$ cat src/rtl/mem_port_arbiter.sv
// Shares one MFA/MFC memory port between an instruction-fetch and a load/store requester.
// Serialises transactions, alternates owners under contention and aborts stalled RAM accesses.
module mem_port_arbiter #(
    parameter int ADDR_W  = 32,
    parameter int DATA_W  = 32,
    parameter int TIMEOUT = 255
) (
    input  logic              Clk,
    input  logic              Reset,
    input  logic              f_MFA,
    input  logic [ADDR_W-1:0] f_addr,
    output logic              f_MFC,
    output logic [DATA_W-1:0] f_rdata,
    input  logic              d_MFA,
    input  logic              d_READ_WRITE,
    input  logic              d_WORD_BYTE,
    input  logic [ADDR_W-1:0] d_addr,
    input  logic [DATA_W-1:0] d_wdata,
    output logic              d_MFC,
    output logic [DATA_W-1:0] d_rdata,
    output logic              mem_MFA,
    output logic              mem_READ_WRITE,
    output logic              mem_WORD_BYTE,
    output logic [ADDR_W-1:0] mem_addr,
    output logic [DATA_W-1:0] mem_wdata,
    input  logic              mem_MFC,
    input  logic [DATA_W-1:0] mem_rdata,
    output logic              owner,
    output logic              timeout_err
);
    typedef enum logic [1:0] {IDLE, BUSY, RELEASE, DRAIN} state_t;

    localparam logic [7:0] TMO = 8'(TIMEOUT);

    state_t            state_q, state_d;
    logic              mem_mfa_q, mem_mfa_d;
    logic              mem_rw_q, mem_rw_d;
    logic              mem_wb_q, mem_wb_d;
    logic [ADDR_W-1:0] mem_addr_q, mem_addr_d;
    logic [DATA_W-1:0] mem_wdata_q, mem_wdata_d;
    logic [DATA_W-1:0] f_rdata_q, f_rdata_d;
    logic [DATA_W-1:0] d_rdata_q, d_rdata_d;
    logic              f_mfc_q, f_mfc_d;
    logic              d_mfc_q, d_mfc_d;
    logic              owner_q, owner_d;
    logic              last_q, last_d;
    logic              terr_q, terr_d;
    logic [7:0]        cnt_q, cnt_d;
    logic              sel;

    always_ff @(posedge Clk) begin
        if (Reset) begin
            state_q     <= IDLE;
            mem_mfa_q   <= 1'b0;
            mem_rw_q    <= 1'b1;
            mem_wb_q    <= 1'b1;
            mem_addr_q  <= '0;
            mem_wdata_q <= '0;
            f_rdata_q   <= '0;
            d_rdata_q   <= '0;
            f_mfc_q     <= 1'b0;
            d_mfc_q     <= 1'b0;
            owner_q     <= 1'b0;
            last_q      <= 1'b1;
            terr_q      <= 1'b0;
            cnt_q       <= '0;
        end else begin
            state_q     <= state_d;
            mem_mfa_q   <= mem_mfa_d;
            mem_rw_q    <= mem_rw_d;
            mem_wb_q    <= mem_wb_d;
            mem_addr_q  <= mem_addr_d;
            mem_wdata_q <= mem_wdata_d;
            f_rdata_q   <= f_rdata_d;
            d_rdata_q   <= d_rdata_d;
            f_mfc_q     <= f_mfc_d;
            d_mfc_q     <= d_mfc_d;
            owner_q     <= owner_d;
            last_q      <= last_d;
            terr_q      <= terr_d;
            cnt_q       <= cnt_d;
        end
    end

    always_comb begin
        state_d     = state_q;
        mem_mfa_d   = mem_mfa_q;
        mem_rw_d    = mem_rw_q;
        mem_wb_d    = mem_wb_q;
        mem_addr_d  = mem_addr_q;
        mem_wdata_d = mem_wdata_q;
        f_rdata_d   = f_rdata_q;
        d_rdata_d   = d_rdata_q;
        f_mfc_d     = f_mfc_q;
        d_mfc_d     = d_mfc_q;
        owner_d     = owner_q;
        last_d      = last_q;
        terr_d      = terr_q;
        cnt_d       = cnt_q;
        // Tie goes to whoever was not served last; a lone request wins outright.
        sel         = (f_MFA && d_MFA) ? ~last_q : d_MFA;
        unique case (state_q)
            IDLE: begin
                if (f_MFA || d_MFA) begin
                    owner_d   = sel;
                    mem_mfa_d = 1'b1;
                    cnt_d     = '0;
                    state_d   = BUSY;
                    if (sel) begin
                        mem_rw_d    = d_READ_WRITE;
                        mem_wb_d    = d_WORD_BYTE;
                        mem_addr_d  = d_addr;
                        mem_wdata_d = d_wdata;
                    end else begin
                        mem_rw_d   = 1'b1;
                        mem_wb_d   = 1'b1;
                        mem_addr_d = f_addr;
                    end
                end
            end
            BUSY: begin
                // A completion on the same edge the counter expires still wins.
                if (mem_MFC) begin
                    if (owner_q) d_rdata_d = mem_rdata;
                    else         f_rdata_d = mem_rdata;
                    f_mfc_d   = ~owner_q;
                    d_mfc_d   = owner_q;
                    mem_mfa_d = 1'b0;
                    last_d    = owner_q;
                    state_d   = RELEASE;
                end else begin
                    cnt_d = cnt_q + 8'd1;
                    if (cnt_q + 8'd1 == TMO) begin
                        f_mfc_d   = ~owner_q;
                        d_mfc_d   = owner_q;
                        mem_mfa_d = 1'b0;
                        terr_d    = 1'b1;
                        state_d   = RELEASE;
                    end
                end
            end
            RELEASE: begin
                if (!(owner_q ? d_MFA : f_MFA) && !mem_MFC) begin
                    f_mfc_d = 1'b0;
                    d_mfc_d = 1'b0;
                    state_d = DRAIN;
                end
            end
            DRAIN:   state_d = IDLE;
            default: state_d = IDLE;
        endcase
    end

    assign f_MFC          = f_mfc_q;
    assign d_MFC          = d_mfc_q;
    assign f_rdata        = f_rdata_q;
    assign d_rdata        = d_rdata_q;
    assign mem_MFA        = mem_mfa_q;
    assign mem_READ_WRITE = mem_rw_q;
    assign mem_WORD_BYTE  = mem_wb_q;
    assign mem_addr       = mem_addr_q;
    assign mem_wdata      = mem_wdata_q;
    assign owner          = owner_q;
    assign timeout_err    = terr_q;
endmodule
$ cat config.mk
export PLATFORM = asap7
export DESIGN_NAME = mem_port_arbiter
export DESIGN_NICKNAME = d
export VERILOG_FILES = /design/src/rtl/mem_port_arbiter.sv
export SDC_FILE = /design/constraint.sdc
export NUM_CORES = 1
export LEC_CHECK = 0
export BUFFER_PORTS_ARGS = -buffer_cell BUFx2_ASAP7_75t_R
export CAP_MARGIN = 20
export CORE_MARGIN = 0.75
export CORE_UTILIZATION = 35
export CORNER = WC
export DETAILED_ROUTE_END_ITERATION = 8
export HOLD_SLACK_MARGIN = 12.0
export PLACE_DENSITY = 0.72
export SYNTH_ARGS = -nofsm -noshare
export SYNTH_HDL_FRONTEND = slang
export SYNTH_SLANG_ARGS = --single-unit
$ cat constraint.sdc
# times in ps, capacitances in fF
create_clock -name Clk -period 360 [get_ports Clk]
set_input_delay 72 -clock Clk [delete_from_list [all_inputs] [get_ports Clk]]
set_output_delay 72 -clock Clk [all_outputs]
set_load 1 [all_outputs]
[Word level (Yosys, flattened, before mapping)]
Cells that the tools add are included.
Storage, ports and cells
  register bits: 146
  latch bits: 0
  bits in writable memories: 0
  ROM bits: 0
  input bits: 135
  output and inout port bits: 135
  logic and storage cells: 68
  memories kept: 0
Operators by class
  add/sub/neg operators: 1
  $mul: 0
  div/mod/pow operators: 0
  order comparisons: 0
  equality and inequality tests: 8
  shifts and indexed selects: 0
  muxes and demuxes: 24
  bitwise gates (word level): 3
  reduce and logical (&&, ||, !) cells: 18
Operators by type and width (count)
  $mux 32: 1
  $reduce_and 3->1: 8
  $mux 8: 2
  $pmux 8 s2: 1
  $mux 1: 12
  $add 8x1->8 const B: 1
  $eq 8x8->1 const B: 1
  $mux 2: 4
  $pmux 2 s4: 1
  $ne 2x2->1 const B: 3
  $pmux 1 s2: 3
  $eq 2x2->1 const B: 2
  $reduce_and 2->1: 2
  $reduce_bool 2->1: 2
  $ne 3x3->1 const B: 1
  $not 1->1: 3
  $eq 2x1->1 const B: 1
  $logic_and 1x1->1: 2
  $logic_not 1->1: 2
  $logic_not 2->1: 1
  $logic_or 1x1->1: 1

[Logic depth before layout (Yosys ltp)]
Gate-level depths: netlist (run 1).
  depth in word-level cells: 5
  depth in mapped cells: 8
  depth with buffers taken out: 5

[Worst setup path before layout (run 1)]
OpenSTA, ideal clock, no wires.
  kind: register to register
  start: register state_q[1]
  end: register f_rdata_q[10] (netlist: f_rdata[10])
  library setup time: 27.6 ps
  arrival: 350.3 ps
  data required time: 332.4 ps
  setup slack: -17.9 ps
  stages on the path, launching flop included: 9
  path buffers: 4
  period minus slack after synthesis: 377.9 ps
  cells stage by stage: DFFHQNx1 > BUFx6f > INVx2 > OR4x1 > BUFx3 > BUFx4f > NAND2x1 > OA211x2 > BUFx2
Between the ends
  word-level cells in the longest chain between the ends: 2
RTL lines
  start: declaration: line 35  | state_t state_q, state_d;
  start signal: assignment: line 68  | state_q <= state_d;
  $eq 2x1->1: line 102  | unique case (state_q)
  $reduce_and 3->1 (no line)
  end signal: assignment: line 74  | f_rdata_q <= f_rdata_d;
  end: declaration: line 41  | logic [DATA_W-1:0] f_rdata_q, f_rdata_d;
No other way between the ends.
A chain may end at the register's enable or synchronous reset.

[Worst setup path after layout (run 1)]
  start: register owner_q (netlist: owner)
  end: register f_rdata_q[23] (netlist: f_rdata[23])
Between the ends
  word-level cells in the longest chain between the ends: 2
RTL lines
  start: declaration: line 45  | logic owner_q, owner_d;
  start signal: assignment: line 78  | owner_q <= owner_d;
  $not 1->1 (no line)
  $reduce_and 3->1 (no line)
No other way between the ends.

==> impl_metrics.yaml, run 1 <==
die:
  ioPinCount: 270
  design.core.area_um2: 292
  die_x_um: 18.7
  dieArea_um2: 349
  fp.dieH_um: 18.7
  std_cell_rows: 63
  start_util_pct: 35.4
critical_path:
  rr_endpoint: "f_rdata[23]$_SDFFE_PP0P_"
  path_buf_inv: 3
  r2r_slack_ps: -11
  cp_slowest_cell: "DFFHQNx1"
  cp_max_fo: 23
  rr_worst_depth: 6
  cp_top_family: "simple AND/OR/NAND/NOR gates"
  end_kind: "flip-flop"
  crit_required_ps: 462
  cp-start-kind: "flip-flop"
  slowest_delay_ps: 92
  path_cells: "INVx2, BUFx2, OR4x2, BUFx12f, NAND2x1, OA211x2"
  crit_type: "flip-flop to flip-flop"
  reg2reg_from: "owner$_SDFFE_PP0P_"
  cp.arrival_ps: 474
cells_and_area:
  final_layout_size_suffix_gt1_share_pct: 58.1
  nets: 1248
  stdcell_count: 1252
  syn_to_final_growth_pct: 28.2
  n_antenna_cell: 0
synthesis:
  ys_seq_area_share_pct: 41.2
  synth_cell_types: 27
  netlist_instances: 870
  synth-async-reset-ratio_pct: 0
  syn_area_um2: 103
  syn_nets: 1005
  syn_avg_cell_area_um2: 0.119
  yosysWarnings: 1
  ys_ff_latch: 146
  ys.flop_type: "DFFHQNx1"
power_and_ir_drop:
  p_leak_nw: 1840
  ir_drop_uv: 3170
  power_frac_seq_pct: 39.5
  p_switching_mw: 0.317
  pwr-share-comb_pct: 22.2
  internal_power_mw: 0.819
  power_density_mw_per_mm2: 8580
  clkPwrFrac_pct: 38.3
  swShare_pct: 27.8
grt:
  grt_start_max_net_pins: 34
  overflow: 0
  grt_pass1_vias: 7451
  grt_pass1_wl_um: 3530
  track_usage_pct: 7.90
detailed_routing:
  ant_nets: 0
  drt_iter0_markers: 189
  firstDrtPassIters: 3
  via_per_inst: 6.39
  wl_per_cell_um: 1.89
  wl_um: 2370
  vias: 7995
  drc: 0
clocking:
  tritoncts: "done"
  insertion_delay_ps: 126
  clkSinkCount: 146
  cts_max_level: 4
  cts.clk_slew.worst_paths_ps: 28
  cts-buffers-inserted: 17
  clockBufferDepth: 2
  cts-root-buf: "BUFx4"
timing:
  holdWs_ps: 20.8
  rsz0062_at_grt: "true"
  fin_worst_skew_ps: 9.34
  fmax_mhz: 2690
  max_slew_margin_pct: 62.9
  tightest_slew_ps: 119
  final.min_clock_period_ps: 371
  finalHoldViolations: 0
  period_share_pct: 103
  finalWorstSetupSlack_ps: -11.1
  finalSetupTns_ps: -343
  slew_viol_final: 0
  setup_viol: 52
hold_path:
  min_path_cells: 3
  holdPathEnd: "mem_wdata[4]$_SDFFE_PP0P_"
  hp-start: "d_wdata[4]"
  min-delay-path-class: "primary input to flip-flop"
flow_run:
  cap_violations: 0
status:
  status: "complete, but fails checks"
  violations: "negative setup slack"
place:
  place_hpwl_um: 1660
  place.gp.congestion: 0.540
  port_buffers: 269
  dp.cells: 1123
[how the worst max path moves through the flow]
| stage | start | to | cells after the start |
|---|---|---|---|
| after floorplan | state_q[1]$_SDFFE_PP0P_ | f_rdata[10]$_SDFFE_PP0P_ | 8 |
| after global placement | state_q[0]$_SDFFE_PP0P_ | mem_wdata[5]$_SDFFE_PP0P_ | 5 |
| after detailed placement | state_q[1]$_SDFFE_PP0P_ | cnt_q[3]$_SDFFE_PP0P_ | 5 |
| after CTS | owner$_SDFFE_PP0P_ | owner | 3 |
| after global routing | owner$_SDFFE_PP0P_ | owner | 3 |
| final | owner$_SDFFE_PP0P_ | f_rdata[23]$_SDFFE_PP0P_ | 6 |
[metal layers]
metal,share of wire (%),track usage [%],routed length [µm],up-vias
M7,0,0,0,-
M6,0,0,0,0
M5,4.7,2.68,112,0
M4,12,3.73,284,133
M3,44,14.0,1030,551
M2,40,18.6,941,4144
M1,-,-,-,3167
[placed cells by master, fill, tap and decap left out, types with 2 or more instances in the layout]
master | synthesis | routed
AO21x1 | 42 | 42
OR4x1 | 5 | 4
DFFHQNx1 | 146 | 146
AND3x1 | 6 | 6
OR3x1 | 43 | 42
BUFx4 | 0 | 2
CKINVDCx6p67 | 0 | 4
BUFx12f | 1 | 3
BUFx6f | 12 | 19
INVx1 | 141 | 140
NAND2x1 | 71 | 71
AND5x1 | 2 | 2
AND2x2 | 60 | 60
AOI21x1 | 4 | 4
CKINVDCx8 | 0 | 3
INVx2 | 3 | 3
BUFx2 | 158 | 380
OA21x2 | 3 | 3
CKINVDCx10 | 0 | 2
AND2x4 | 11 | 11
OAI21x1 | 6 | 6
OA211x2 | 129 | 129
BUFx3 | 12 | 5
NOR2x1 | 5 | 5
BUFx10 | 0 | 17
OR2x2 | 3 | 3
BUFx24 | 0 | 3
[metrics by stage]
stage | instance area (µm²) | total power, mW | util (%) | setup slack (ps)
floorplan | 104 | 0.656 | - | -4.24
global placement | 117 | 0.694 | 39.9 | 3.16
detailed placement | 117 | 0.695 | 39.9 | 3.39
CTS | 130 | 1.14 | 44.5 | -3.51
global route | 133 | 1.17 | 45.4 | -19.5
finish | 133 | 1.14 | 45.4 | -11.1
[Yosys cell counts, types with 5 or more instances]
cell type / number / share of area, %
AND2x2: 60 / 5.1
AND2x4: 11 / 1.6
AND3x1: 6 / 0.51
AO21x1: 42 / 3.6
BUFx2: 158 / 11
BUFx3: 12 / 1.0
BUFx6f: 12 / 1.7
DFFHQNx1: 146 / 41
INVx1: 141 / 6.0
NAND2x1: 71 / 6.0
NOR2x1: 5 / 0.42
OA211x2: 129 / 15
OAI21x1: 6 / 0.68
OR3x1: 43 / 3.6
OR4x1: 5 / 0.49
[registers in the layout, summed over array words and instances, names as in the netlist]
signal          flops
d_rdata            32
f_rdata            32
mem_addr           32
mem_wdata          32
cnt_q               8
state_q             2
d_MFC               1
f_MFC               1
last_q              1
mem_MFA             1
mem_READ_WRITE      1
mem_WORD_BYTE       1
owner               1
timeout_err         1
[power groups by stage]
stage | clock (mW) | combinational, mW | sequential (mW)
finish | 0.436 | 0.252 | 0.450
global route | 0.456 | 0.266 | 0.451
CTS | 0.441 | 0.245 | 0.450
detailed placement | 0 | 0.232 | 0.463
global placement | 0 | 0.231 | 0.463
floorplan | 0 | 0.195 | 0.461
[final cells by class]
| class | instances | area [µm²] |
|---|---|---|
| multi-input combinational | 395 | 39.7 |
| inverter | 144 | 6.37 |
| sequential | 146 | 42.6 |
| clock inverter | 12 | 3.60 |
| clock buffer | 20 | 4.68 |
| timing repair buffer | 409 | 32.0 |
| tap | 126 | 3.67 |
| fill | 1362 | 159 |
[logic make-up (layout without fill, tap and decap cells)]
family          after synthesis  after routing  synth area share [%]
xor+xnor                      1              1                 0.155
compound gates              187            187                  19.9
flops                       146            146                  41.2
simple gates                207            207                  18.3
buf+inv                     329            585                  20.5
[timing repair]
item | in CTS | in global routing
hold buffers | 66 | 22
setup buffers | 3 | 5
cloned | 0 | 1
setup endpoints to repair | 1 | 93
gates resized for setup | 5 | 14
hold endpoints to repair | 98 | 22
pin swaps | 0 | 13
[worst min-delay path: stages]
cell     delay (ps)
BUFx2            23
BUFx2            26
OA211x2          46
Note: power is estimated with default switching activity, not from simulation.
==> run 2, diff against run 1 <==
BUFFER_PORTS_ARGS = -buffer_cell BUFx4_ASAP7_75t_R   (was -buffer_cell BUFx2_ASAP7_75t_R)
==> run 2 against run 1 <==
Compared with the run above:
- clock power increased by 0.9%
- global-route usage increased by 0.098 points
- via count decreased by 2.6%
- setup slack got worse by 9.2 ps
- largest cell class unchanged
- highest routed layer unchanged
- cell area increased by 5.8%
- count of clock-buffer cells in the layout increased by 2
- utilization increased by 2.6 points
- largest power group unchanged
- die area unchanged
- hold slack improved by 3.1 ps
- the run still ends with negative setup slack unresolved
- wire length increased by 2.1%
==> impl_metrics.yaml, run 2 (synthesized netlist as in run 1, its figures left out) <==
critical_path:
  cp-start-kind: "flip-flop"
  cp_max_fo: 19
  path_buf_inv: 3
  crit_required_ps: 460
  crit_type: "flip-flop to flip-flop"
  end_kind: "flip-flop"
  cp.arrival_ps: 481
  path_cells: "BUFx3, INVx3, OR4x2, BUFx6f, NAND2x1, OA211x2"
  slowest_delay_ps: 100
  cp_top_family: "simple AND/OR/NAND/NOR gates"
  cp_slowest_cell: "OR4x2"
clocking:
  clkSinkCount: 146
  cts-root-buf: "BUFx4"
  clockBufferDepth: 2
  cts-buffers-inserted: 17
  cts_max_level: 4
  insertion_delay_ps: 124
  tritoncts: "done"
  cts.clk_slew.worst_paths_ps: 26
cells_and_area:
  stdcell_count: 1247
  final_common_cell: "BUFx4"
  n_antenna_cell: 0
  nets: 1243
  final_area_um2: 140
  final_layout_size_suffix_gt1_share_pct: 58.3
  mostFrequentLayoutCells: "BUFx4 (265), DFFHQNx1 (146), INVx1 (140)"
  fill_cells: 1382
  utilization_pct: 48.0
  syn_to_final_growth_pct: 35.7
timing:
  fin_worst_skew_ps: 9.02
  rsz0062_at_grt: "true"
  tightest_slew_ps: 114
  setup_viol: 95
  slew_viol_final: 0
  max_slew_margin_pct: 64.3
  finalHoldViolations: 0
  final.min_clock_period_ps: 380
  finalWorstSetupSlack_ps: -20.3
  period_share_pct: 106
  fmax_mhz: 2630
die:
  design.core.area_um2: 292
  ioPinCount: 270
  dieArea_um2: 349
  die_x_um: 18.7
  std_cell_rows: 63
  start_util_pct: 35.4
  fp.dieH_um: 18.7
grt:
  grt_start_max_net_pins: 35
  overflow: 0
  grt_pass1_wl_um: 3570
  track_usage_pct: 8.00
  grt_pass1_vias: 7508
power_and_ir_drop:
  power_density_mw_per_mm2: 8480
  p_leak_nw: 2180
  ir_drop_uv: 2550
place:
  place_area_um2: 125
  port_buffers: 269
  dp.cells: 1126
  place.gp.congestion: 0.535
  place_hpwl_um: 1690
  dp_slack_ps: -2.32
detailed_routing:
  drt_iter0_markers: 116
  wl_um: 2420
  vias: 7786
  ant_nets: 0
  via_per_inst: 6.24
  firstDrtPassIters: 4
  drc: 0
  wl_per_cell_um: 1.94
hold_path:
  min-delay-path-class: "primary input to flip-flop"
flow_run:
  cap_violations: 0
status:
  violations: "negative setup slack"
  status: "complete, but fails checks"
-- run 2: cell count changes in the layout (fill, tap and decap cells not counted), sizes merged --
cell	delta
BUF	-3
CKINVDC	-7
INV	+5
-- run 2: tightest hold or removal path, stage by stage --
cell,delay [ps]
BUFx4,27
OR3x1,20
AO21x1,24
-- run 2: timing repair --
| action | CTS | global route |
|---|---|---|
| pin swaps | 0 | 18 |
| hold buffers | 64 | 0 |
| hold endpoints to repair | 96 | 0 |
| cloned | 0 | 11 |
| setup buffers | 2 | 12 |
| setup endpoints to repair | 2 | 92 |
| gates resized for setup | 7 | 44 |
-- run 2: worst paths after layout --
kind                                 start                         end  slack [ps]  cells past startpoint
setup / recovery   state_q[1]$_SDFFE_PP0P_    d_rdata[24]$_SDFFE_PP0P_         -20                      6
hold / removal                 d_WORD_BYTE  mem_WORD_BYTE$_SDFFE_PP1P_          24                      3
setup reg to reg   state_q[1]$_SDFFE_PP0P_    d_rdata[24]$_SDFFE_PP0P_         -20                      6
hold reg to reg   timeout_err$_SDFFE_PP0P_    timeout_err$_SDFFE_PP0P_          80                      1
-- run 2: stage by stage --
step           TNS [ps]  hold WS, ps  power (mW)
2_1_floorplan     -84.9         76.3       0.656
3_3_place_gp      -3.56         79.8       0.729
3_5_place_dp      -4.67         79.6       0.730
4_1_cts            -300         18.8        1.17
5_1_grt           -2114         15.3        1.22
6_report           -980         23.9        1.19
-- run 2: report_power, final --
| group | switching, mW | internal (mW) |
|---|---|---|
| sequential | 0.0154 | 0.434 |
| clock | 0.174 | 0.266 |
| combinational | 0.113 | 0.185 |
| total | 0.303 | 0.885 |
-- run 2: final cells by class --
class,instances,area (µm²),share of cell area (%)
Sequential cell,146,42.6,30.3
Timing Repair Buffer,404,40.6,28.9
Multi-Input combinational cell,395,40.0,28.5
Inverter,144,6.39,4.55
Clock buffer,22,5.32,3.79
Tap cell,126,3.67,2.62
Clock inverter,10,1.78,1.27
-- run 2: routing by layer --
metal,global-route usage [%],wire length [µm]
M2,18.2,944
M3,14.2,1060
M4,4.17,294
M5,3.05,126
M6,0,0
M7,0,0
